===== config.mk =====
export PLATFORM = asap7
export DESIGN_NAME = planificador_alu
export DESIGN_NICKNAME = d
export VERILOG_FILES = /design/src/rtl/planificador_alu.sv
export SDC_FILE = /design/constraint.sdc
export NUM_CORES = 1
export LEC_CHECK = 0
export ABC_AREA = 1
export BUFFER_PORTS_ARGS = -buffer_cell BUFx2_ASAP7_75t_R
export CAP_MARGIN = 25
export CORE_UTILIZATION = 40
export CORNER = TC
export DETAILED_ROUTE_END_ITERATION = 6
export SYNTH_ARGS = -nofsm -noshare
export SYNTH_HDL_FRONTEND = slang
export SYNTH_HIERARCHICAL = 1
export SYNTH_MINIMUM_KEEP_SIZE = 0
export SYNTH_SLANG_ARGS = --single-unit

===== constraint.sdc =====
# times in ps, capacitances in fF
create_clock -name clk -period 640 [get_ports clk]
set_input_delay 64 -clock clk [delete_from_list [all_inputs] [get_ports clk]]
set_output_delay 64 -clock clk [all_outputs]
set_load 2 [all_outputs]

===== src/rtl/planificador_alu.sv =====
// Two-requester scheduler for one shared combinational 4-bit ALU, with a valid/ready result port.
// Optional per-requester completion counters are enabled with PLANIFICADOR_CONTADOR_EN.

module alu_controladora (
    input  logic [3:0] a,
    input  logic [3:0] b,
    input  logic [1:0] op,
    output logic [3:0] y,
    output logic       z,
    output logic       n,
    output logic       c,
    output logic       v
);
    logic [7:0] prod;
    logic [4:0] diff;

    always_comb begin
        prod = a * b;
        diff = {1'b0, a} - {1'b0, b};
        y    = 4'd0;
        c    = 1'b0;
        v    = 1'b0;
        case (op)
            2'b00: y = a & b;
            2'b01: y = a ^ b;
            // MULT keeps the low nibble; C flags any lost high bits.
            2'b10: begin
                y = prod[3:0];
                c = |prod[7:4];
            end
            default: begin
                y = diff[3:0];
                c = diff[4];
                v = (a[3] ^ b[3]) & (diff[3] ^ a[3]);
            end
        endcase
        z = (y == 4'd0);
        n = y[3];
    end
endmodule

module planificador_alu #(
    parameter int PRIO_FIJA = 0,
    parameter int CNT_W     = 8
) (
    input  logic       clk,
    input  logic       rst,
    input  logic       in0_valid,
    output logic       in0_ready,
    input  logic [1:0] in0_A,
    input  logic [3:0] in0_B,
    input  logic [1:0] in0_op,
    input  logic       in1_valid,
    output logic       in1_ready,
    input  logic [1:0] in1_A,
    input  logic [3:0] in1_B,
    input  logic [1:0] in1_op,
    output logic       out_valid,
    input  logic       out_ready,
    output logic       out_id,
    output logic [3:0] out_Y,
    output logic       out_Z,
    output logic       out_N,
    output logic       out_C,
    output logic       out_V
`ifdef PLANIFICADOR_CONTADOR_EN
    ,
    output logic [CNT_W-1:0] cnt0,
    output logic [CNT_W-1:0] cnt1
`endif
);
    typedef enum logic [1:0] {IDLE, EXEC, DONE} state_t;

    state_t     state_q, state_d;
    logic [1:0] a_q, a_d, op_q, op_d;
    logic [3:0] b_q, b_d, y_q, y_d;
    logic       id_q, id_d, last_q, last_d;
    logic       out_valid_q, out_valid_d, out_id_q, out_id_d;
    logic       z_q, z_d, n_q, n_d, c_q, c_d, v_q, v_d;
    logic       grant1, xfer0, xfer1;
    logic [3:0] alu_y;
    logic       alu_z, alu_n, alu_c, alu_v;

    alu_controladora u_alu (
        .a  ({2'b00, a_q}),
        .b  (b_q),
        .op (op_q),
        .y  (alu_y),
        .z  (alu_z),
        .n  (alu_n),
        .c  (alu_c),
        .v  (alu_v)
    );

    // Requester 1 wins only when alone, or on a round-robin tie after requester 0 was served.
    assign grant1    = in1_valid & (~in0_valid | ((PRIO_FIJA == 0) & ~last_q));
    assign in1_ready = (state_q == IDLE) & ~rst & grant1;
    assign in0_ready = (state_q == IDLE) & ~rst & in0_valid & ~grant1;
    assign xfer0     = in0_valid & in0_ready;
    assign xfer1     = in1_valid & in1_ready;

    always_comb begin
        state_d     = state_q;
        a_d         = a_q;
        b_d         = b_q;
        op_d        = op_q;
        id_d        = id_q;
        last_d      = last_q;
        out_valid_d = out_valid_q;
        out_id_d    = out_id_q;
        y_d         = y_q;
        z_d         = z_q;
        n_d         = n_q;
        c_d         = c_q;
        v_d         = v_q;
        case (state_q)
            IDLE: begin
                if (xfer0 | xfer1) begin
                    a_d     = xfer1 ? in1_A  : in0_A;
                    b_d     = xfer1 ? in1_B  : in0_B;
                    op_d    = xfer1 ? in1_op : in0_op;
                    id_d    = xfer1;
                    last_d  = xfer1;
                    state_d = EXEC;
                end
            end
            EXEC: begin
                y_d         = alu_y;
                z_d         = alu_z;
                n_d         = alu_n;
                c_d         = alu_c;
                v_d         = alu_v;
                out_id_d    = id_q;
                out_valid_d = 1'b1;
                state_d     = DONE;
            end
            DONE: begin
                if (out_ready) begin
                    out_valid_d = 1'b0;
                    state_d     = IDLE;
                end
            end
            default: state_d = IDLE;
        endcase
    end

    always_ff @(posedge clk or posedge rst) begin
        if (rst) begin
            state_q     <= IDLE;
            a_q         <= '0;
            b_q         <= '0;
            op_q        <= '0;
            id_q        <= 1'b0;
            last_q      <= 1'b1;
            out_valid_q <= 1'b0;
            out_id_q    <= 1'b0;
            y_q         <= '0;
            z_q         <= 1'b0;
            n_q         <= 1'b0;
            c_q         <= 1'b0;
            v_q         <= 1'b0;
        end else begin
            state_q     <= state_d;
            a_q         <= a_d;
            b_q         <= b_d;
            op_q        <= op_d;
            id_q        <= id_d;
            last_q      <= last_d;
            out_valid_q <= out_valid_d;
            out_id_q    <= out_id_d;
            y_q         <= y_d;
            z_q         <= z_d;
            n_q         <= n_d;
            c_q         <= c_d;
            v_q         <= v_d;
        end
    end

    assign out_valid = out_valid_q;
    assign out_id    = out_id_q;
    assign out_Y     = y_q;
    assign out_Z     = z_q;
    assign out_N     = n_q;
    assign out_C     = c_q;
    assign out_V     = v_q;

`ifdef PLANIFICADOR_CONTADOR_EN
    logic [CNT_W-1:0] cnt0_q, cnt0_d, cnt1_q, cnt1_d;
    logic             hs;

    assign hs = out_valid_q & out_ready;

    always_comb begin
        cnt0_d = cnt0_q;
        cnt1_d = cnt1_q;
        if (hs & ~out_id_q) cnt0_d = cnt0_q + 1'b1;
        if (hs & out_id_q)  cnt1_d = cnt1_q + 1'b1;
    end

    always_ff @(posedge clk or posedge rst) begin
        if (rst) begin
            cnt0_q <= '0;
            cnt1_q <= '0;
        end else begin
            cnt0_q <= cnt0_d;
            cnt1_q <= cnt1_d;
        end
    end

    assign cnt0 = cnt0_q;
    assign cnt1 = cnt1_q;
`endif
endmodule


==> run metrics, run 1 <==
status=complete, no violations; RSZ-0062 raised after global routing=false; Avg Cell Area, Syn=0.123 sq um; M2 wire length=173 microns; Worst Tran Pin Value=198 ps; # DRC=0; sequential share of the synthesized area=0.318; max-cap violations=0; setup TNS=0 ps; Initial Util=0.416; TritonCTS clock tree=built; Port Buffers=32; die width=10.1 microns; Sw Ratio=0.484; later-pin clock latency in the skew report=49 ps; Antenna diodes=0; clock share of power=0.058; Tmin final=456 ps; DRT iter0 DRCs=24; final worst slack=184 ps; Pint=169 uW; Max Slew Vio Count=0; fin area=30.6 sq um; drt pass-1 iters=3; clock tree buffer depth=2; worst rel slew slack=0.380; M4 wire length=35 microns; CORE AREA=63.0 sq um; Net Sw Power=158 uW; num rows=29; top cells by area, synth=DFFASRHQNx1 32%, NAND2x1 8.0%, INVx1 6.5%; htree depth=1; CP Max Fanout=8; IO Count=33; hpwl dp=350 microns; gp weighted congestion=0.529; flip-flop and latch area=8.34 sq um; combinational power share=0.713; antenna-violating nets left=0; DIE AREA=102 sq um; pin count of the biggest net entering global routing=24; Syn Std Cell Area=26.2 sq um; placed inst area=30.3 sq um; Clock Skew=4.06 ps; number of hold buffers added after cts=0; Yosys top cell area share=0.318; vias in the first global route=1,736; Unique masters post-synth=31; f_max=2190 MHz; share of layout cells above drive strength 1=0.248; area delta synth->final=16.8%; global route overflow=0; total detailed-routing wirelength=412 microns; Sequential Power Share=0.229; routed via count=1,698; Ys Warns=33; area leader, netlist=DFFASRHQNx1; fin crit share=0.712; kind of critical path=reg -> reg; leak pwr=0.0193 uW; Pwr Total=327 uW; Die Ht=10.1 microns; M3 WL=191 microns; # nets final=289; flops & latches, synth=22; Worst Path Required=678 ps; cts repair resizes=0; CP startpoint kind=register; Hold Path Class=in -> reg; multi-input logic area=15.0 sq um; Synth Instances=213; fillers=393; first-pass GRT wire length=725 microns; vias per cell=5.31; crit end category=register; root buffer cell=BUFx2; CTS Sinks=22; CTS clk-pin slew, worst paths=41 ps; clock buffer count from CTS=3; worst slack at placement=187 ps; Final setup viols=0; post-CTS setup buffer count=0; P per Cell Area=10,700 nW/um^2; maximum vdd drop=2100 uV; Hold Violations, Final=0; Worst EP arrival=494 ps; routed wire length per instance=1.29 microns; gr usage total=0.0548
[area by class of cell]
type                       instances  share of cell area
clock buffer                       3             0.00715
sequential                        22               0.273
clock inverter                     1             0.00238
multi-input combinational        139               0.489
tie                               24              0.0343
timing repair buffer              32              0.0763
inverter                          41              0.0625
tap                               58              0.0553
[critical path: stages, from the launching register on]
cell and delay, ps:
DFFASRHQNx1 63, INVx1 45, NAND2x1 30, XOR2x2 42
AOI21x1 9, OR2x2 28, FAx1 38, INVx1 17
FAx1 51, AOI22x1 23, NAND2x1 13, AOI21x1 18
NAND2x1 15, NOR2x2 11, AND3x1 24, AO21x1 16
[per-layer routing]
metal | up-vias | track usage | part of all wire
M6 | 0 | 0 | 0
M4 | 12 | 0.0219 | 0.085
M2 | 908 | 0.124 | 0.42
M3 | 58 | 0.109 | 0.46
M5 | 0 | 0.0127 | 0.029
M1 | 720 | - | -
M7 | - | 0 | 0
[placed cells by master (no fill, tap or decap), types with 2 or more instances in the layout]
cell	netlist	layout
NOR3x1	2	2
OA21x2	3	3
XOR2x2	4	4
NAND2x1	24	24
AOI21x1	13	13
TIEHIx1	1	22
NAND2x2	4	4
OR3x1	2	2
NOR2x1	18	18
TIELOx1	1	2
NAND3x1	2	2
BUFx2	5	35
FAx1	5	5
AO21x1	14	14
AND3x1	12	12
OAI21x1	13	13
INVx1	39	39
NOR2x2	2	2
DFFASRHQNx1	22	22
AOI22x1	3	3
XOR2x1	2	2
AND2x2	11	11
[synth_stat cells, drive strengths merged]
master and n:
OR4 1, XNOR2 1, NAND3 2, NAND2 28, OA21 3, NOR3 2
AO32 1, AO21 15, TIEHI 1, INV 41, OAI21 13, DFFASRHQN 22
NOR2 20, AOI21 13, OR2 1, XOR2 6, BUF 9, FA 5
AND3 12, TIELO 1, AOI22 3, OR3 2, AND2 11
[power groups by stage]
| stage | logic [uW] | clock network, uW | registers (uW) |
|---|---|---|---|
| 2_1_floorplan | 222 | 0 | 73.9 |
| 3_3_place_gp | 234 | 0 | 76.3 |
| 3_5_place_dp | 235 | 0 | 76.7 |
| 4_1_cts | 235 | 19.8 | 75.0 |
| 5_1_grt | 247 | 20.6 | 76.0 |
| 6_report | 233 | 19.0 | 74.9 |
[worst paths after layout]
path | end | start | slack [ps] | depth (start not counted)
setup / recovery | out_Z$_DFFE_PP0P_ | a_q[1]$_DFFE_PP0P_ | 184 | 15
hold / removal | out_valid$_DFFE_PP0P_ | out_ready | 19 | 2
setup reg to reg | out_Z$_DFFE_PP0P_ | a_q[1]$_DFFE_PP0P_ | 184 | 15
hold reg to reg | out_valid$_DFFE_PP0P_ | out_valid$_DFFE_PP0P_ | 56 | 1
max in group asynchronous | last_q$_DFFE_PP1P_ | rst | 497 | 2
min in group asynchronous | id_q$_DFFE_PP0P_ | rst | 61 | 2
[sequential cells by signal, indices dropped and copies added, names as in the netlist]
name,flops
id_q,1
op_q,2
state_q,2
out_Y,4
out_C,1
out_id,1
out_valid,1
out_Z,1
a_q,2
last_q,1
out_V,1
out_N,1
b_q,4
[metrics by stage]
step	hold slack, ps	utilization	cells
after floorplan	55.3	-	235
after global placement	57.2	0.481	316
after detailed placement	57.7	0.481	316
after CTS	16.8	0.485	320
after global routing	16.1	0.485	320
final	18.5	0.485	320
[cells by family after synthesis]
kind of cell,share of synthesized area
AND/OR/NAND/NOR,0.289
buffers and inverters,0.107
AO/OA/AOI/OAI,0.199
flip-flops,0.318
XOR/XNOR,0.0440
adder cells (fa/ha/maj),0.0390
other,0.00334
(Power assumes the default switching activity.)
==> run 2: changes to the inputs <==
- clock period: 640 -> 456 ps (I/O delays scaled with it)
==> run 2 against run 1 <==
  * Sequential share of layout area decreased by 0.52 points
  * Critical endpoint unchanged
  * Routed wire length fell by 1.7%
  * Cell count rose by 2.2%
  * Largest power group unchanged
  * Sequential power increased by 40%
  * Largest cell class unchanged
  * Critical path type unchanged
  * Sequential cell count stayed put
  * Critical path depth stayed put
==> run metrics, run 2 (synthesized netlist as in run 1, its figures left out) <==
Hold Path Class=in -> reg; vias per cell=5.28 (-0.53%); vias in the first global route=1,699 (-2.1%); Clock Skew=4.63 ps (+0.571 ps); Net Sw Power=224 uW (+42%); first-pass GRT wire length=719 microns (-0.83%); leak pwr=0.0200 uW (+3.5%); clock share of power=0.056 (-0.002); maximum vdd drop=2990 uV (+43%); fillers=370 (-5.9%); P per Cell Area=15,100 nW/um^2 (+41%); cts repair resizes=0 (unchanged); commonest non-fill, non-tap cell in the layout=INVx1; setup TNS=0 ps (unchanged); DIE AREA=102 sq um (unchanged); fin crit share=0.901 (+0.189); Max Slew Vio Count=0 (unchanged); Worst Path Required=492 ps (-185 ps); crit end category=register; DRT iter0 DRCs=19 (-21%); Final setup viols=0 (unchanged); hpwl dp=346 microns (-1.2%); FF-to-FF Start=a_q[1]$_DFFE_PP0P_; num rows=29 (unchanged); hold_ws=10.9 ps (-7.60 ps); Initial Util=0.416 (unchanged); final worst slack=45.0 ps (-139 ps); Worst EP arrival=447 ps (-46 ps); CP Max Fanout=3 (-5); R2R cell count=15 (unchanged); Hold Path Cell Cnt=3 (+1); kind of critical path=reg -> reg; CTS clk-pin slew, worst paths=41 ps (about the same); multi-input logic area=15.0 sq um (unchanged); Pint=246 uW (+45%); TritonCTS clock tree=built; antenna-violating nets left=0 (unchanged); Tmin final=411 ps (-44.7 ps); routed wire length per instance=1.24 microns (-3.8%); share of layout cells above drive strength 1=0.268 (+0.0196); # nets final=296 (+2.4%); Worst Tran Pin Value=105 ps (-93.7 ps); Placed Cells=322 (+1.9%); combinational power share=0.721 (+0.008); most frequent cells in the layout=39 x INVx1, 36 x BUFx2, 24 x NAND2x1; htree depth=1 (unchanged); global route overflow=0 (unchanged); IO Count=33 (unchanged); hold path start=in0_op[1]; R2R setup slack=45 ps (-139 ps); CORE AREA=63.0 sq um (unchanged); gr usage total=0.0545 (-0.000263); die width=10.1 microns (unchanged); Sequential Power Share=0.223 (-0.006); Sw Ratio=0.477 (-0.00675); Antenna diodes=0 (unchanged); CTS Sinks=22 (unchanged); worst rel slew slack=0.672 (+0.293); root buffer cell=BUFx2; worst slack at placement=46.9 ps (-140 ps); gp weighted congestion=0.530 (+0.21%); CP startpoint kind=register; pin count of the biggest net entering global routing=24 (unchanged); routed via count=1,726 (+1.6%); Non-Filler Instances=327 (+2.2%); # DRC=0 (unchanged); max-cap violations=0 (unchanged); total detailed-routing wirelength=405 microns (-1.7%); Hold Path Sink=op_q[1]$_DFFE_PP0P_; Hold Violations, Final=0 (unchanged); flip-flop and latch area=8.34 sq um (unchanged); drt pass-1 iters=3 (unchanged); RSZ-0062 raised after global routing=false; clock tree buffer depth=2 (unchanged); Port Buffers=32 (unchanged); Die Ht=10.1 microns (unchanged); later-pin clock latency in the skew report=49 ps (about the same); status=complete, no violations; FF-to-FF End=out_Z$_DFFE_PP0P_; area delta synth->final=19.0%; clock buffer count from CTS=3 (unchanged); f_max=2430 MHz (+11%)
==> run 2: cell types whose count changed in the layout (fill, tap and decap cells not counted) <==
cell,previous run,this run
BUFx3,0,6
BUFx2,35,36
==> run 2: layer usage <==
| metal | share of wire | wire length, microns | up-vias | GRT usage |
|---|---|---|---|---|
| M1 | - | - | 734 | - |
| M2 | 0.41 | 165 | 925 | 0.125 |
| M3 | 0.47 | 192 | 55 | 0.105 |
| M4 | 0.089 | 36 | 12 | 0.0235 |
| M5 | 0.027 | 11 | 0 | 0.0135 |
| M6 | 0 | 0 | 0 | 0 |
| M7 | 0 | 0 | - | 0 |
==> run 2: worst max path at each step <==
stage	slack (ps)	start	to	cells past startpoint
2_1_floorplan	25	a_q[1]$_DFFE_PP0P_	out_Z$_DFFE_PP0P_	15
3_3_place_gp	54	a_q[1]$_DFFE_PP0P_	out_Z$_DFFE_PP0P_	15
3_5_place_dp	47	a_q[1]$_DFFE_PP0P_	out_Z$_DFFE_PP0P_	15
4_1_cts	44	a_q[1]$_DFFE_PP0P_	out_Z$_DFFE_PP0P_	15
5_1_grt	30	b_q[2]$_DFFE_PP0P_	out_Z$_DFFE_PP0P_	15
6_report	45	a_q[1]$_DFFE_PP0P_	out_Z$_DFFE_PP0P_	15
==> run 2: what timing repair did <==
action | in CTS | in global routing
endpoints found under the hold margin | 1 | 0
hold buffers | 1 | 0
setup endpoints to repair | 0 | 0
setup buffers | 0 | 0
==> run 2: power by group through the flow <==
stage,combinational [uW],sequential [uW],clock (uW)
5_1_grt,359,106,28.6
3_3_place_gp,339,107,0
3_5_place_dp,341,107,0
2_1_floorplan,311,104,0
6_report,339,105,26.2
4_1_cts,342,105,26.7
==> run 2: worst max-delay path: stages, from the launching register on <==
cell         delay (ps)
DFFASRHQNx1          62
INVx1                16
NAND2x1              17
XOR2x2               39
AOI21x1               9
OR2x2                25
FAx1                 38
INVx1                18
FAx1                 52
AOI22x1              23
NAND2x1              13
AOI21x1              17
NAND2x1              15
NOR2x2               11
AND3x1               24
AO21x1               17
==> run 2: per-stage QoR <==
step	area, sq um	util	total power (uW)
2_1_floorplan	27.1	-	415
3_3_place_gp	30.8	0.489	446
3_5_place_dp	30.8	0.489	448
4_1_cts	31.2	0.495	474
5_1_grt	31.2	0.495	494
6_report	31.2	0.495	470
==> run 2: layout make-up <==
| cell class | count | area share |
|---|---|---|
| flip-flops and latches | 22 | 0.268 |
| tie cells | 24 | 0.0337 |
| inverters | 41 | 0.0613 |
| well taps | 58 | 0.0543 |
| repair buffers | 39 | 0.0940 |
| clock inverters | 1 | 0.00234 |
| clock buffers | 3 | 0.00702 |
| multi-input cells | 139 | 0.480 |
==> run 3: changes to the inputs <==
- BUFFER_PORTS_ARGS: -buffer_cell BUFx2_ASAP7_75t_R -> not set
- DONT_BUFFER_PORTS: not set -> 1
- clock period: 456 -> 389 ps (I/O delays scaled with it)
==> run 3 against run 2 <==
  * The flow now finishes with violations (negative setup slack)
  * Routed wire length up 2.0%
  * Count of clock-buffer cells in the layout unchanged
  * Clock skew up 0.80 ps
  * Via count down 0.29%
  * Highest routed layer unchanged
  * Fmax up 2.6%
  * Largest cell class unchanged
  * Total power up 23%
  * Global-route usage down 0.075 points
  * Sequential share of layout area about the same
  * Critical path depth unchanged
==> run metrics, run 3 (synthesized netlist as in run 1, its figures left out) <==
status=finished with violations; violated checks=negative setup slack; M2 wire length=163 microns (-1.2%); Worst EP arrival=435 ps (-13 ps); CTS clk-pin slew, worst paths=37 ps (-4 ps); area delta synth->final=19.2% (about the same); CP startpoint kind=register; clock tree buffer depth=2 (unchanged); die width=10.1 microns (unchanged); kind of critical path=reg -> reg; vias per cell=5.31 (+0.63%); Die Ht=10.1 microns (unchanged); CP Max Fanout=2 (-1); fillers=368 (-0.54%); M4 wire length=32 microns (-11%); routed wire length per instance=1.27 microns (+2.9%); num rows=29 (unchanged); crit end category=register; commonest non-fill, non-tap cell in the layout=INVx1; clock buffer count from CTS=3 (unchanged); f_max=2500 MHz (+2.6%); Non-Filler Instances=324 (-0.92%); pin count of the biggest net entering global routing=24 (unchanged); # DRC=0 (unchanged); gp weighted congestion=0.517 (-2.6%); worst slack at placement=-18.8 ps (-65.7 ps); DIE AREA=102 sq um (unchanged); gr usage total=0.0538 (-0.000750); final worst slack=-11.8 ps (-56.7 ps); htree depth=1 (unchanged); TritonCTS clock tree=built; leak pwr=0.0202 uW (+0.99%); Worst Path Required=423 ps (-69 ps); Net Sw Power=269 uW (+20%); Port Buffers=0 (-100%); FF-to-FF Start=a_q[1]$_DFFE_PP0P_; P per Cell Area=18,600 nW/um^2 (+23%); fin crit share=1.03 (+0.129); CTS Sinks=22 (unchanged); Pint=311 uW (+27%); worst rel slew slack=0.660 (-0.0127); clock share of power=0.052 (-0.004); combinational power share=0.735 (+0.014); Sequential Power Share=0.213 (-0.010); global route overflow=0 (unchanged); Hold Violations, Final=0 (unchanged); RSZ-0062 raised after global routing=true; R2R setup slack=-12 ps (-57 ps); Max Used Layer=M5; hold path start=in1_B[1]; antenna-violating nets left=0 (unchanged); max-cap violations=0 (unchanged); fin area=31.2 sq um (about the same); Final setup viols=3 (+3); first-pass GRT wire length=717 microns (-0.28%); # nets final=293 (-1.0%); IO Count=33 (unchanged); Hold Path Sink=b_q[1]$_DFFE_PP0P_; routed via count=1,721 (-0.29%); DRT iter0 DRCs=20 (+1); total detailed-routing wirelength=413 microns (+2.0%); maximum vdd drop=3140 uV (+5.1%); Worst Tran Pin Value=109 ps (+4.07 ps); vias in the first global route=1,684 (-0.88%); Placed Cells=299 (-7.1%); share of layout cells above drive strength 1=0.274 (+0.00678); later-pin clock latency in the skew report=49 ps (about the same); CORE AREA=63.0 sq um (unchanged); drt pass-1 iters=2 (-1); M3 WL=209 microns (+8.9%); Clock Skew=5.44 ps (+0.805 ps); Initial Util=0.416 (unchanged); Antenna diodes=0 (unchanged); R2R cell count=15 (unchanged); Sw Ratio=0.463 (-0.0136); Tmin final=401 ps (-10.3 ps); Max Slew Vio Count=0 (unchanged); placed inst area=29.3 sq um (-4.7%); Hold Path Class=in -> reg; most frequent cells in the layout=36 x INVx1, 23 x NAND2x1, 23 x BUFx2; root buffer cell=BUFx2; FF-to-FF End=out_Z$_DFFE_PP0P_; hpwl dp=350 microns (+1.1%); Hold Path Cell Cnt=3 (unchanged)
==> run 3: through the flow <==
stage                     power (uW)   util  TNS [ps]  hold slack, ps
after floorplan                  491      -     -68.8            36.4
after global placement           533  0.466     -32.7            36.7
after detailed placement         536  0.466     -49.1            36.8
after CTS                        582  0.493     -40.5           0.226
after global routing             608  0.495     -86.0            2.84
final                            580  0.495     -25.9            5.86
==> run 3: critical path: stages (launching register included) <==
cell and delay [ps]:
DFFASRHQNx1 66, INVx2 16, NAND2x2 11, XOR2x2 36, AOI21x1 9, OR2x2 24
FAx1 39, INVx1 18, FAx1 49, AOI22x1 23, NAND2x1 13, AOI21x1 17
NAND2x1 16, NOR2x2 10, AND3x1 24, AO21x1 16
==> run 3: routing by layer <==
| metal | global-route usage | up-vias |
|---|---|---|
| M1 | - | 728 |
| M2 | 0.113 | 931 |
| M3 | 0.116 | 54 |
| M4 | 0.0255 | 8 |
| M5 | 0.00549 | 0 |
| M6 | 0 | 0 |
| M7 | 0 | - |
==> run 3: how the worst max path moves through the flow <==
stage                            start           endpoint  slack, ps  cells after the start
floorplan           b_q[2]$_DFFE_PP0P_  out_Z$_DFFE_PP0P_        -30                     16
global placement    a_q[1]$_DFFE_PP0P_  out_Z$_DFFE_PP0P_        -13                     15
detailed placement  a_q[1]$_DFFE_PP0P_  out_Z$_DFFE_PP0P_        -19                     15
CTS                 a_q[1]$_DFFE_PP0P_  out_Z$_DFFE_PP0P_        -17                     15
global route        a_q[1]$_DFFE_PP0P_  out_Z$_DFFE_PP0P_        -32                     15
finish              a_q[1]$_DFFE_PP0P_  out_Z$_DFFE_PP0P_        -12                     15
==> run 3: area by class of cell <==
| type | instances | area, sq um | area share |
|---|---|---|---|
| tie | 24 | 1.05 | 0.0336 |
| multi-input combinational | 139 | 15.0 | 0.481 |
| clock inverter | 1 | 0.0729 | 0.00234 |
| clock buffer | 3 | 0.219 | 0.00701 |
| inverter | 41 | 1.95 | 0.0626 |
| tap | 58 | 1.69 | 0.0542 |
| sequential | 22 | 8.34 | 0.267 |
| timing repair buffer | 36 | 2.86 | 0.0916 |
==> run 3: repair_timing <==
action	in CTS	in global routing
hold buffers	19	1
resized for setup	1	0
endpoints found under the setup margin	3	3
setup buffers	0	1
pin swaps	2	0
hold endpoints to repair	31	1
==> run 3: power by group through the flow <==
stage / clock network [uW] / logic [uW] / registers, uW
3_5_place_dp: 0 / 409 / 127
3_3_place_gp: 0 / 407 / 126
2_1_floorplan: 0 / 369 / 122
5_1_grt: 32.7 / 450 / 125
6_report: 30.0 / 426 / 124
4_1_cts: 31.0 / 427 / 124
